===== src/rtl/mircore_pkg.sv =====
// Shared definitions for the core's interrupt handling: interrupt codes and the
// sequencer state encoding.
package mircore_pkg;

  localparam int unsigned INTR_INPUT  = 1;
  localparam int unsigned INTR_OUTPUT = 2;
  localparam int unsigned INTR_END    = 3;

  typedef enum logic [2:0] {
    StRun     = 3'd0,
    StInWait  = 3'd1,
    StOutHold = 3'd2,
    StResume  = 3'd3,
    StHalt    = 3'd4
  } state_e;

endpackage


===== src/rtl/intrpt_sequencer.sv =====
// Freezes the core around interrupt service: waits for user input, holds for the
// display time after an output, and halts permanently on program end.
module intrpt_sequencer
  import mircore_pkg::*;
#(
  parameter int unsigned DATA_WIDTH      = 32,
  parameter int unsigned OUT_HOLD_CYCLES = 4
) (
  input  logic                  clock,
  input  logic                  reset,
  input  logic                  intrpt,
  input  logic [DATA_WIDTH-1:0] intrpt_val,
  input  logic                  in_valid,
  input  logic [DATA_WIDTH-1:0] in_data,
  input  logic [DATA_WIDTH-1:0] out_src,
  output logic                  stall,
  output logic                  in_req,
  output logic                  rf_wr_en,
  output logic [DATA_WIDTH-1:0] rf_wr_data,
  output logic [DATA_WIDTH-1:0] disp_data,
  output logic                  disp_load,
  output logic                  halted,
  output logic [2:0]            state_dbg
);

  localparam int unsigned CntW = $clog2(OUT_HOLD_CYCLES) + 1;

  state_e                  state_q;
  logic [CntW-1:0]         cnt_q;
  logic                    rf_wr_en_q;
  logic [DATA_WIDTH-1:0]   rf_wr_data_q;
  logic [DATA_WIDTH-1:0]   disp_data_q;
  logic                    disp_load_q;

  logic code_in, code_out, code_end, code_valid;

  // Full-width compare: any nonzero upper bits make the code invalid.
  assign code_in    = (intrpt_val == DATA_WIDTH'(INTR_INPUT));
  assign code_out   = (intrpt_val == DATA_WIDTH'(INTR_OUTPUT));
  assign code_end   = (intrpt_val == DATA_WIDTH'(INTR_END));
  assign code_valid = code_in | code_out | code_end;

  always_comb begin
    stall = 1'b0;
    case (state_q)
      StRun:                      stall = intrpt & code_valid;
      StInWait, StOutHold, StHalt: stall = 1'b1;
      default:                    stall = 1'b0;
    endcase
  end

  always_ff @(posedge clock) begin
    if (reset) begin
      state_q      <= StRun;
      cnt_q        <= '0;
      rf_wr_en_q   <= 1'b0;
      rf_wr_data_q <= '0;
      disp_data_q  <= '0;
      disp_load_q  <= 1'b0;
    end else begin
      rf_wr_en_q  <= 1'b0;
      disp_load_q <= 1'b0;
      case (state_q)
        StRun: begin
          if (intrpt) begin
            if (code_in) begin
              state_q <= StInWait;
            end else if (code_out) begin
              disp_data_q <= out_src;
              disp_load_q <= 1'b1;
              cnt_q       <= CntW'(OUT_HOLD_CYCLES - 1);
              state_q     <= StOutHold;
            end else if (code_end) begin
              state_q <= StHalt;
            end
          end
        end
        StInWait: begin
          if (in_valid) begin
            rf_wr_data_q <= in_data;
            rf_wr_en_q   <= 1'b1;
            state_q      <= StResume;
          end
        end
        StOutHold: begin
          if (cnt_q == '0) begin
            state_q <= StResume;
          end else begin
            cnt_q <= cnt_q - CntW'(1);
          end
        end
        // One cycle that ignores the still-asserted strobe of the serviced request.
        StResume: state_q <= StRun;
        StHalt:   state_q <= StHalt;
        default:  state_q <= StRun;
      endcase
    end
  end

  assign in_req     = (state_q == StInWait);
  assign halted     = (state_q == StHalt);
  assign rf_wr_en   = rf_wr_en_q;
  assign rf_wr_data = rf_wr_data_q;
  assign disp_data  = disp_data_q;
  assign disp_load  = disp_load_q;
  assign state_dbg  = state_q;

endmodule


===== config.mk =====
export PLATFORM = ihp-sg13g2
export DESIGN_NAME = intrpt_sequencer
export DESIGN_NICKNAME = d
export VERILOG_FILES = /design/src/rtl/mircore_pkg.sv /design/src/rtl/intrpt_sequencer.sv
export SDC_FILE = /design/constraint.sdc
export NUM_CORES = 1
export LEC_CHECK = 0
export BUFFER_PORTS_ARGS = -buffer_cell sg13g2_buf_4
export CORE_MARGIN = 20
export CORE_UTILIZATION = 35
export DETAILED_ROUTE_END_ITERATION = 8
export PLACE_DENSITY_LB_ADDON = 0.15
export SYNTH_ARGS = -nofsm -noshare
export SYNTH_HDL_FRONTEND = slang
export SYNTH_SLANG_ARGS = --single-unit

===== constraint.sdc =====
create_clock -name clock -period 1.2 [get_ports clock]
set_input_delay 0.24 -clock clock [delete_from_list [all_inputs] [get_ports clock]]
set_output_delay 0.24 -clock clock [all_outputs]
set_load 0.05 [all_outputs]

==> impl_metrics.yaml, run 1 <==
power:
  ir_worst_vdd_v: 0.0104
  powerDensity_mw_per_mm2: 512
  leakage_nw: 556
grt:
  overflow: 0
  grt_util_all_layers_pct: 6.80
  grt_max_degree: 17
  antenna_found_initial: 0
  grt_pass1_wl_um: 23500
  grt_pass1_vias: 3496
timing:
  fin_crit_ns: 1.38
  grt_setup_unrepaired: "yes"
  setup_ws_ns: -0.181
  setup_viol: 1
  hold_violations: 0
  fanout_violations: 1
  slew_headroom_pct: 89.2
  fin_crit_sh_pct: 115
  drv_slew: 0
  worst_slew_pin_slew_ns: 0.270
  max_freq_mhz: 724
  worst_clock_skew_ns: 0.00345
drt:
  wirelength_um: 15500
  route.detailed.drc: 0
  drt_iter0_drc: 80
  num_vias: 3248
  wire_per_inst_um: 23.0
  drtAntennaViolNets: 0
  first_pass_iters: 4
  vias_per_cell: 4.83
setup_path:
  cpMostUsedCell: "buf_4"
  crit_buf_inv: 2
  cp.required_ns: 0.96
  crit_cells: 6
  rr_worst_depth: 6
  end_kind: "output pin"
  max_stage_delay_ns: 0.19
  crit_fanout: 2
  cp.arrival_ns: 1.14
  cp_slowest_cell: "and4_1"
  worstSetupPathType: "in2out"
  startpoint_type: "primary input"
  critical_path.top_delay_family: "simple AND/OR/NAND/NOR gates"
  worstPathCellList: "buf_4 > nor4_2 > and4_1 > nand4_1 > a221oi_1 > buf_4"
clock_network:
  cts-root-buf: "buf_4"
  clock-sinks: 72
  hold_buffers: 0
  clk_pin_slew_ns: 0.03
  numCtsBuffers: 17
  htreeDepth: 4
  cts_tree: "done"
  worstSkewPairLatency_ns: 0.33
  cts.path.max_buffers: 2
floorplanning:
  die_y_um: 176
  dieArea_mm2: 0.0311
  ios: 172
  row_count: 35
  coreArea_mm2: 0.0180
  die_w_um: 176
  nWellTaps: 0
  initial_core_util_pct: 36.2
yosys:
  synth_flop_cell: "dfrbpq_1"
  synth_area_leaders: "dfrbpq_1 54%, nor2b_1 9.2%, mux2_1 8.9%"
  ys_warn_count: 1
  ys_top_cells_by_count: "72 x dfrbpq_1, 66 x nor2b_1, 65 x nand2_1"
  synth_cells: 361
  synth_top_area_share_pct: 54.2
  syn_area_mm2: 0.00651
  yosys_register_bits: 72
  synth_most_common_cell: "dfrbpq_1"
  ys_types: 26
  synth-seq-area-share_pct: 54.2
  postSynthAreaPerCell_um2: 18.0
  synth.largest_area_cell: "dfrbpq_1"
final_layout:
  final_nets: 766
  nFillCells: 957
  drive_above_1_share_pct: 32.4
  fin_cells: 672
  areaGrowthSynthToFinish_pct: 60.5
  diodes: 0
place:
  hpwl_um: 13000
  dp_cells: 639
  place_ws_ns: -0.246
  gp_congestion: 0.577
  port_buffers: 171
status:
  status: "finished, violations left"
  violations: "max-fanout violations, negative setup slack"
run:
  maxCapViolCount: 0
min_path:
  hold_class: "in2reg"
  hold_depth: 3
-- tightest hold or removal path: cells and delay by family --
family,cells,cell delay [ns]
compound gates,1,0.04
buf+inv,1,0.06
simple gates,1,0.03
-- state kept, by name, indices dropped and copies added (netlist names) --
| signal | flops |
|---|---|
| disp_load | 1 |
| rf_wr_data | 32 |
| rf_wr_en | 1 |
| cnt_q | 3 |
| state_dbg | 3 |
| disp_data | 32 |
-- cell usage in the layout, fill, tap and decap left out, types with 6 or more instances in the layout --
cell	instances
a21oi_1	35
a221oi_1	6
and2_1	7
buf_1	52
buf_2	7
buf_4	174
buf_8	23
dfrbpq_1	69
inv_1	12
mux2_1	32
nand2_1	65
nor2_1	6
nor2b_1	66
tiehi	72
-- logic make-up (layout without fill, tap and decap cells) --
logic type	Yosys count	in the layout	synth area share [%]
buf+inv	31	271	5.46
compound gates	43	43	6.49
xor+xnor	2	2	0.446
flops	72	72	54.2
mux	32	32	8.92
simple gates	180	180	24.4
other cells	1	72	0.111
-- stage by stage --
stage               total power (W)  util (%)  hold WS, ns  TNS [ns]  cell area (um^2)
floorplan                   0.00343         -        0.275    -0.837              7060
global placement            0.00366      54.8        0.288     -4.91              9840
detailed placement          0.00367      54.8        0.293     -6.87              9840
CTS                         0.00538      57.6       0.0619    -0.180             10300
global route                0.00553      58.2       0.0497    -0.337             10500
finish                      0.00535      58.2       0.0749    -0.181             10500
-- where the power goes --
part | internal [W] | switching, W | total [W]
registers | 0.00326 | 0.00000405 | 0.00326
clock network | 0.00102 | 0.000676 | 0.00170
logic | 0.000236 | 0.000152 | 0.000389
-- area by class of cell --
cell class | instances | area, um^2 | area share, %
sequential | 72 | 3530 | 33.8
multi-input combinational | 257 | 2690 | 25.7
clock inverter | 8 | 43.5 | 0.417
clock buffer | 17 | 392 | 3.75
tie | 72 | 523 | 5.00
timing repair buffer | 242 | 3250 | 31.1
inverter | 4 | 21.8 | 0.208
-- path summary, 6_finish.rpt --
path | start | to | slack (ns)
max | intrpt_val[8] | stall | -0.18
min | in_data[21] | rf_wr_data[21] | 0.07
max reg2reg | state_dbg[1] | disp_data[0] | 0.02
min reg2reg | rf_wr_data[25] | rf_wr_data[25] | 0.30
-- layer usage --
metal,wire (um),vias to the layer above,global-route usage [%]
Metal1,-,1816,-
Metal2,8360,1397,17.0
Metal3,6840,35,10.9
Metal4,290,0,0
Metal5,0,-,0
-- repair_timing --
action                                  in CTS  in global routing
pin swaps                                    0                  2
endpoints found under the setup margin       2                 26
setup buffers                                0                  9
endpoints found under the hold margin        0                  0
gates resized for setup                      8                  7
(Power assumes the default switching activity.)
==> run 2: changes to the inputs <==
HOLD_SLACK_MARGIN = 0.12   (was unset)
==> run 2 against run 1 <==
  * The run still ends with max-fanout violations, negative setup slack unresolved
  * Combinational power grew 17%
  * Critical path depth unchanged
  * Worst hold slack improved by 0.090 ns
  * Core utilization increased by 2.9 points
  * Clock power is essentially flat
  * Sequential share of layout area is 1.6 points lower
  * Critical path type unchanged
  * Critical endpoint unchanged
  * Largest cell class is now non-clock buffers
==> impl_metrics.yaml, run 2 (synthesis gave the netlist of run 1 again) <==
status:
  status: "finished, violations left"
  violations: "max-fanout violations, negative setup slack"
drt:
  wl_metal2_um: 8800
  num_vias: 3380
  drtAntennaViolNets: 0
  first_pass_iters: 4
  wirelength_um: 16100
  wl_metal3_um: 7000
  vias_per_cell: 4.79
  wire_per_inst_um: 22.9
  drt_iter0_drc: 102
  route.detailed.drc: 0
  route.metal4.wl_um: 322
setup_path:
  crit_fanout: 2
  cp.required_ns: 0.96
  end_kind: "output pin"
  crit_buf_inv: 2
  worstSetupPathType: "in2out"
  startpoint_type: "primary input"
  cp_slowest_cell: "and4_1"
  worstPathCellList: "buf_4 > nor4_2 > and4_1 > nand4_1 > a221oi_1 > buf_4"
  cpMostUsedCell: "buf_4"
  critical_path.top_delay_family: "simple AND/OR/NAND/NOR gates"
  cp.arrival_ns: 1.15
  max_stage_delay_ns: 0.20
clock_network:
  clock-sinks: 72
  htreeDepth: 4
  cts.path.max_buffers: 2
  worstSkewPairLatency_ns: 0.33
  cts_tree: "done"
  numCtsBuffers: 17
  clk_pin_slew_ns: 0.03
  cts-root-buf: "buf_4"
power:
  powerDensity_mw_per_mm2: 494
  ir_worst_vdd_v: 0.0119
  leakage_nw: 537
timing:
  max_freq_mhz: 721
  fin_crit_ns: 1.39
  grt_setup_unrepaired: "yes"
  fanout_violations: 1
  worst_slew_pin_slew_ns: 0.267
  setup_viol: 1
  hold_violations: 0
  drv_slew: 0
  fin_crit_sh_pct: 116
  slew_headroom_pct: 89.4
  fin_tns_setup_ns: -0.186
  setup_ws_ns: -0.186
  worst_clock_skew_ns: 0.00338
place:
  dp_cells: 639
  gp_congestion: 0.577
  hpwl_um: 13000
  port_buffers: 171
final_layout:
  final_nets: 799
  fin_util_pct: 61.1
  diodes: 0
  final_cell_mix: "175 x buf_4, 72 x tiehi, 69 x dfrbpq_1"
  layout_commonest_cell: "buf_4"
  areaGrowthSynthToFinish_pct: 68.5
  fin_cells: 705
  nFillCells: 916
  drive_above_1_share_pct: 30.9
grt:
  overflow: 0
  grt_util_metal2_pct: 18.0
  grt_max_degree: 17
  grt_pass1_wl_um: 24500
  grt_pass1_vias: 3634
  grtUsagemetal3_pct: 11.1
  grt_util_all_layers_pct: 7.07
  gr-usage-metal4_pct: 0
  antenna_found_initial: 0
  top_usage_layer: "Metal2"
floorplanning:
  nWellTaps: 0
  ios: 172
  die_y_um: 176
  dieArea_mm2: 0.0311
  die_w_um: 176
  initial_core_util_pct: 36.2
  coreArea_mm2: 0.0180
  row_count: 35
run:
  maxCapViolCount: 0
min_path:
  hold_class: "in2reg"
run 2: changes by cell type in the layout (fill, tap and decap cells not counted):
cell	before	now
buf_1	52	53
buf_4	174	175
buf_8	23	22
dlygate4sd3_1	0	32
run 2: layer usage:
metal	up-vias	share of wire, %
Metal3	36	43
Metal2	1462	55
Metal1	1882	-
Metal5	-	0
Metal4	0	2.0
run 2: path summary, 6_finish.rpt:
kind | slack (ns) | to | start | cells past startpoint
setup reg to reg | 0.03 | disp_data[0] | state_dbg[1] | 6
setup / recovery | -0.19 | stall | intrpt_val[2] | 6
hold / removal | 0.17 | disp_data[25] | out_src[25] | 3
hold reg to reg | 0.30 | rf_wr_data[25] | rf_wr_data[25] | 2
run 2: power by group:
part	internal, W	switching, W	total, W
Sequential	0.00326	0.00000389	0.00326
Clock	0.00102	0.000678	0.00170
Combinational	0.000291	0.000165	0.000456
run 2: final cells by class:
| cell class | count | area (um^2) | area share (%) |
|---|---|---|---|
| Clock inverter | 8 | 43.5 | 0.397 |
| Inverter | 4 | 21.8 | 0.198 |
| Multi-Input combinational cell | 257 | 2690 | 24.5 |
| Sequential cell | 72 | 3530 | 32.2 |
| Tie cell | 72 | 523 | 4.76 |
| Clock buffer | 17 | 392 | 3.57 |
| Timing Repair Buffer | 275 | 3770 | 34.4 |
run 2: worst reg2reg max path, stage delays in order, from the launching register on:
cell and delay (ns):
dfrbpq_2 0.20, buf_1 0.07, nor4_1 0.16, and4_1 0.24
buf_8 0.12, buf_1 0.10, mux2_1 0.17
run 2: timing repair:
| action | CTS | global route |
|---|---|---|
| resized for setup | 8 | 7 |
| endpoints found under the hold margin | 32 | 0 |
| setup buffers | 0 | 9 |
| gates cloned | 0 | 0 |
| hold buffers | 32 | 0 |
| endpoints found under the setup margin | 2 | 26 |
| pin swaps | 0 | 2 |
run 2: stage by stage:
| step | setup WS (ns) | hold slack (ns) | power (W) | cell area [um^2] |
|---|---|---|---|---|
| floorplan | -0.327 | 0.275 | 0.00343 | 7060 |
| global placement | -0.193 | 0.288 | 0.00366 | 9840 |
| detailed placement | -0.246 | 0.293 | 0.00367 | 9840 |
| CTS | -0.180 | 0.150 | 0.00545 | 10900 |
| global route | -0.259 | 0.135 | 0.00560 | 11000 |
| finish | -0.186 | 0.165 | 0.00542 | 11000 |
==> run 3: changes to the inputs <==
clock period = 1.8 ns   (was 1.2 ns; I/O delays follow)
==> run 3 against run 2 <==
  * The flow finishes with violations (max-fanout violations)
  * Core utilization fell by 5.5 points
  * Via count fell by 6.8%
  * Critical path depth did not move
  * Power fell by 35%
  * Register-to-register slack improved by 0.42 ns
  * Worst hold slack improved by 0.028 ns
  * Wire length fell by 4.0%
  * Clock power fell by 34%
  * Clock skew rose by 0.0046 ns
  * Sequential share of layout area rose by 3.1 points
  * Setup slack improved by 0.28 ns
  * Cell count fell by 9.1%
  * Largest power group unchanged
==> impl_metrics.yaml, run 3 (synthesis gave the netlist of run 1 again) <==
status:
  status: "finished, violations left"
  violations: "max-fanout violations"
floorplanning:
  coreArea_mm2: 0.0180
  row_count: 35
  dieArea_mm2: 0.0311
  nWellTaps: 0
  initial_core_util_pct: 36.2
  die_w_um: 176
  die_y_um: 176
  ios: 172
setup_path:
  worstSetupPathType: "in2out"
  cp.required_ns: 1.44
  cpMostUsedCell: "buf_4"
  cp.arrival_ns: 1.35
  worstPathCellList: "buf_4 > nor4_2 > and4_1 > nand4_1 > a221oi_1 > buf_4"
  startpoint_type: "primary input"
  end_kind: "output pin"
  setup.worst_path.start: "intrpt_val[8]"
  crit_fanout: 2
  cp_slowest_cell: "and4_1"
  max_stage_delay_ns: 0.21
  crit_buf_inv: 2
  timing.rr.start: "state_dbg[1]"
  critical_path.top_delay_family: "simple AND/OR/NAND/NOR gates"
final_layout:
  drive_above_1_share_pct: 31.4
  nFillCells: 1022
  final_nets: 735
  final_cell_mix: "172 x buf_4, 72 x dfrbpq_1, 72 x tiehi"
  fin_util_pct: 55.6
  multi_input_area_mm2: 0.00265
  diodes: 0
  register_area_mm2: 0.00353
  layout_commonest_cell: "buf_4"
  areaGrowthSynthToFinish_pct: 53.5
grt:
  grt_util_all_layers_pct: 6.94
  top_usage_layer: "Metal2"
  gr-usage-metal4_pct: 0
  antenna_found_initial: 0
  grt_pass1_wl_um: 23900
  grt_util_metal2_pct: 17.6
  overflow: 0
  grt_pass1_vias: 3481
  grtUsagemetal3_pct: 10.9
  grt_max_degree: 17
clock_network:
  clk_pin_slew_ns: 0.03
  cts-root-buf: "buf_4"
  numCtsBuffers: 17
  cts_setup_buffers: 0
  clock-sinks: 72
  worstSkewPairLatency_ns: 0.33
  cts_tree: "done"
  htreeDepth: 4
  cts.path.max_buffers: 2
timing:
  setup_viol: 0
  worst_slew_pin_slew_ns: 0.337
  hold_violations: 0
  worst_clock_skew_ns: 0.00795
  fin_crit_ns: 1.71
  drv_slew: 0
  grt_setup_unrepaired: "no"
  fin_tns_setup_ns: 0
  fin_crit_sh_pct: 94.8
  fanout_violations: 1
  max_freq_mhz: 586
  slew_headroom_pct: 86.6
drt:
  drt_iter0_drc: 93
  vias_per_cell: 4.92
  first_pass_iters: 4
  num_vias: 3151
  wire_per_inst_um: 24.2
  route.detailed.drc: 0
  wirelength_um: 15500
  drtAntennaViolNets: 0
place:
  port_buffers: 171
  gp_congestion: 0.557
  hpwl_um: 13100
power:
  power.share.switching_pct: 15.5
  powerDensity_mw_per_mm2: 355
  pwr-share-clk_pct: 31.9
  pwr-share-comb_pct: 6.8
  leakage_nw: 567
  power_frac_seq_pct: 61.3
  ir_worst_vdd_v: 0.00391
  p_switching_w: 0.000548
  p_int_w: 0.00300
min_path:
  hold_class: "in2reg"
  hp-start: "in_data[27]"
run:
  maxCapViolCount: 0
-- run 3: changes by cell type in the layout (fill, tap and decap cells not counted), moves of 3 or more --
cell	before	now
buf_8	22	19
buf_1	53	32
buf_16	3	0
dfrbpq_2	3	0
dlygate4sd3_1	32	0
dfrbpq_1	69	72
buf_4	175	172
-- run 3: power by group through the flow --
stage	combinational (W)	clock, W	sequential [W]
floorplan	0.0000816	0	0.00220
global placement	0.000235	0	0.00220
detailed placement	0.000239	0	0.00220
CTS	0.000239	0.00117	0.00217
global route	0.000265	0.00124	0.00217
finish	0.000242	0.00113	0.00217
-- run 3: final cells by class --
cell class              count  share of cell area (%)
multi-input cells         257                    26.6
tie cells                  72                    5.23
clock inverters             8                   0.436
repair buffers            211                    28.3
clock buffers              17                    3.92
inverters                   4                   0.218
flip-flops and latches     72                    35.3
-- run 3: timing repair --
item,4_1_cts,5_1_grt
hold buffers,0,0
gates resized for setup,0,4
setup endpoints to repair,0,1
hold endpoints to repair,0,0
-- run 3: routing by layer --
| layer | vias up | wire [um] |
|---|---|---|
| Metal1 | 1752 | - |
| Metal2 | 1385 | 8460 |
| Metal3 | 14 | 6970 |
| Metal4 | 0 | 55 |
| Metal5 | - | 0 |
-- run 3: worst paths after layout --
kind,endpoint,slack (ns),depth (start not counted)
setup / recovery,stall,0.09,6
setup reg to reg,cnt_q[0],0.45,5
hold / removal,rf_wr_data[27],0.19,3
hold reg to reg,rf_wr_data[12],0.30,2
-- run 3: tightest hold or removal path, cell delays in order --
cell     delay (ns)
buf_4          0.06
nand2_1        0.03
a21oi_1        0.04
-- run 3: through the flow --
step | hold slack [ns] | instance area [um^2] | worst slack, ns | cells | power (W)
after global placement | 0.289 | 9520 | 0.127 | 616 | 0.00243
after global routing | 0.162 | 9990 | 0.0226 | 641 | 0.00368
after floorplan | 0.275 | 7030 | 0.00959 | 432 | 0.00228
final | 0.193 | 9990 | 0.0930 | 641 | 0.00354
after CTS | 0.185 | 9960 | 0.0305 | 641 | 0.00358
after detailed placement | 0.294 | 9520 | 0.0275 | 616 | 0.00243
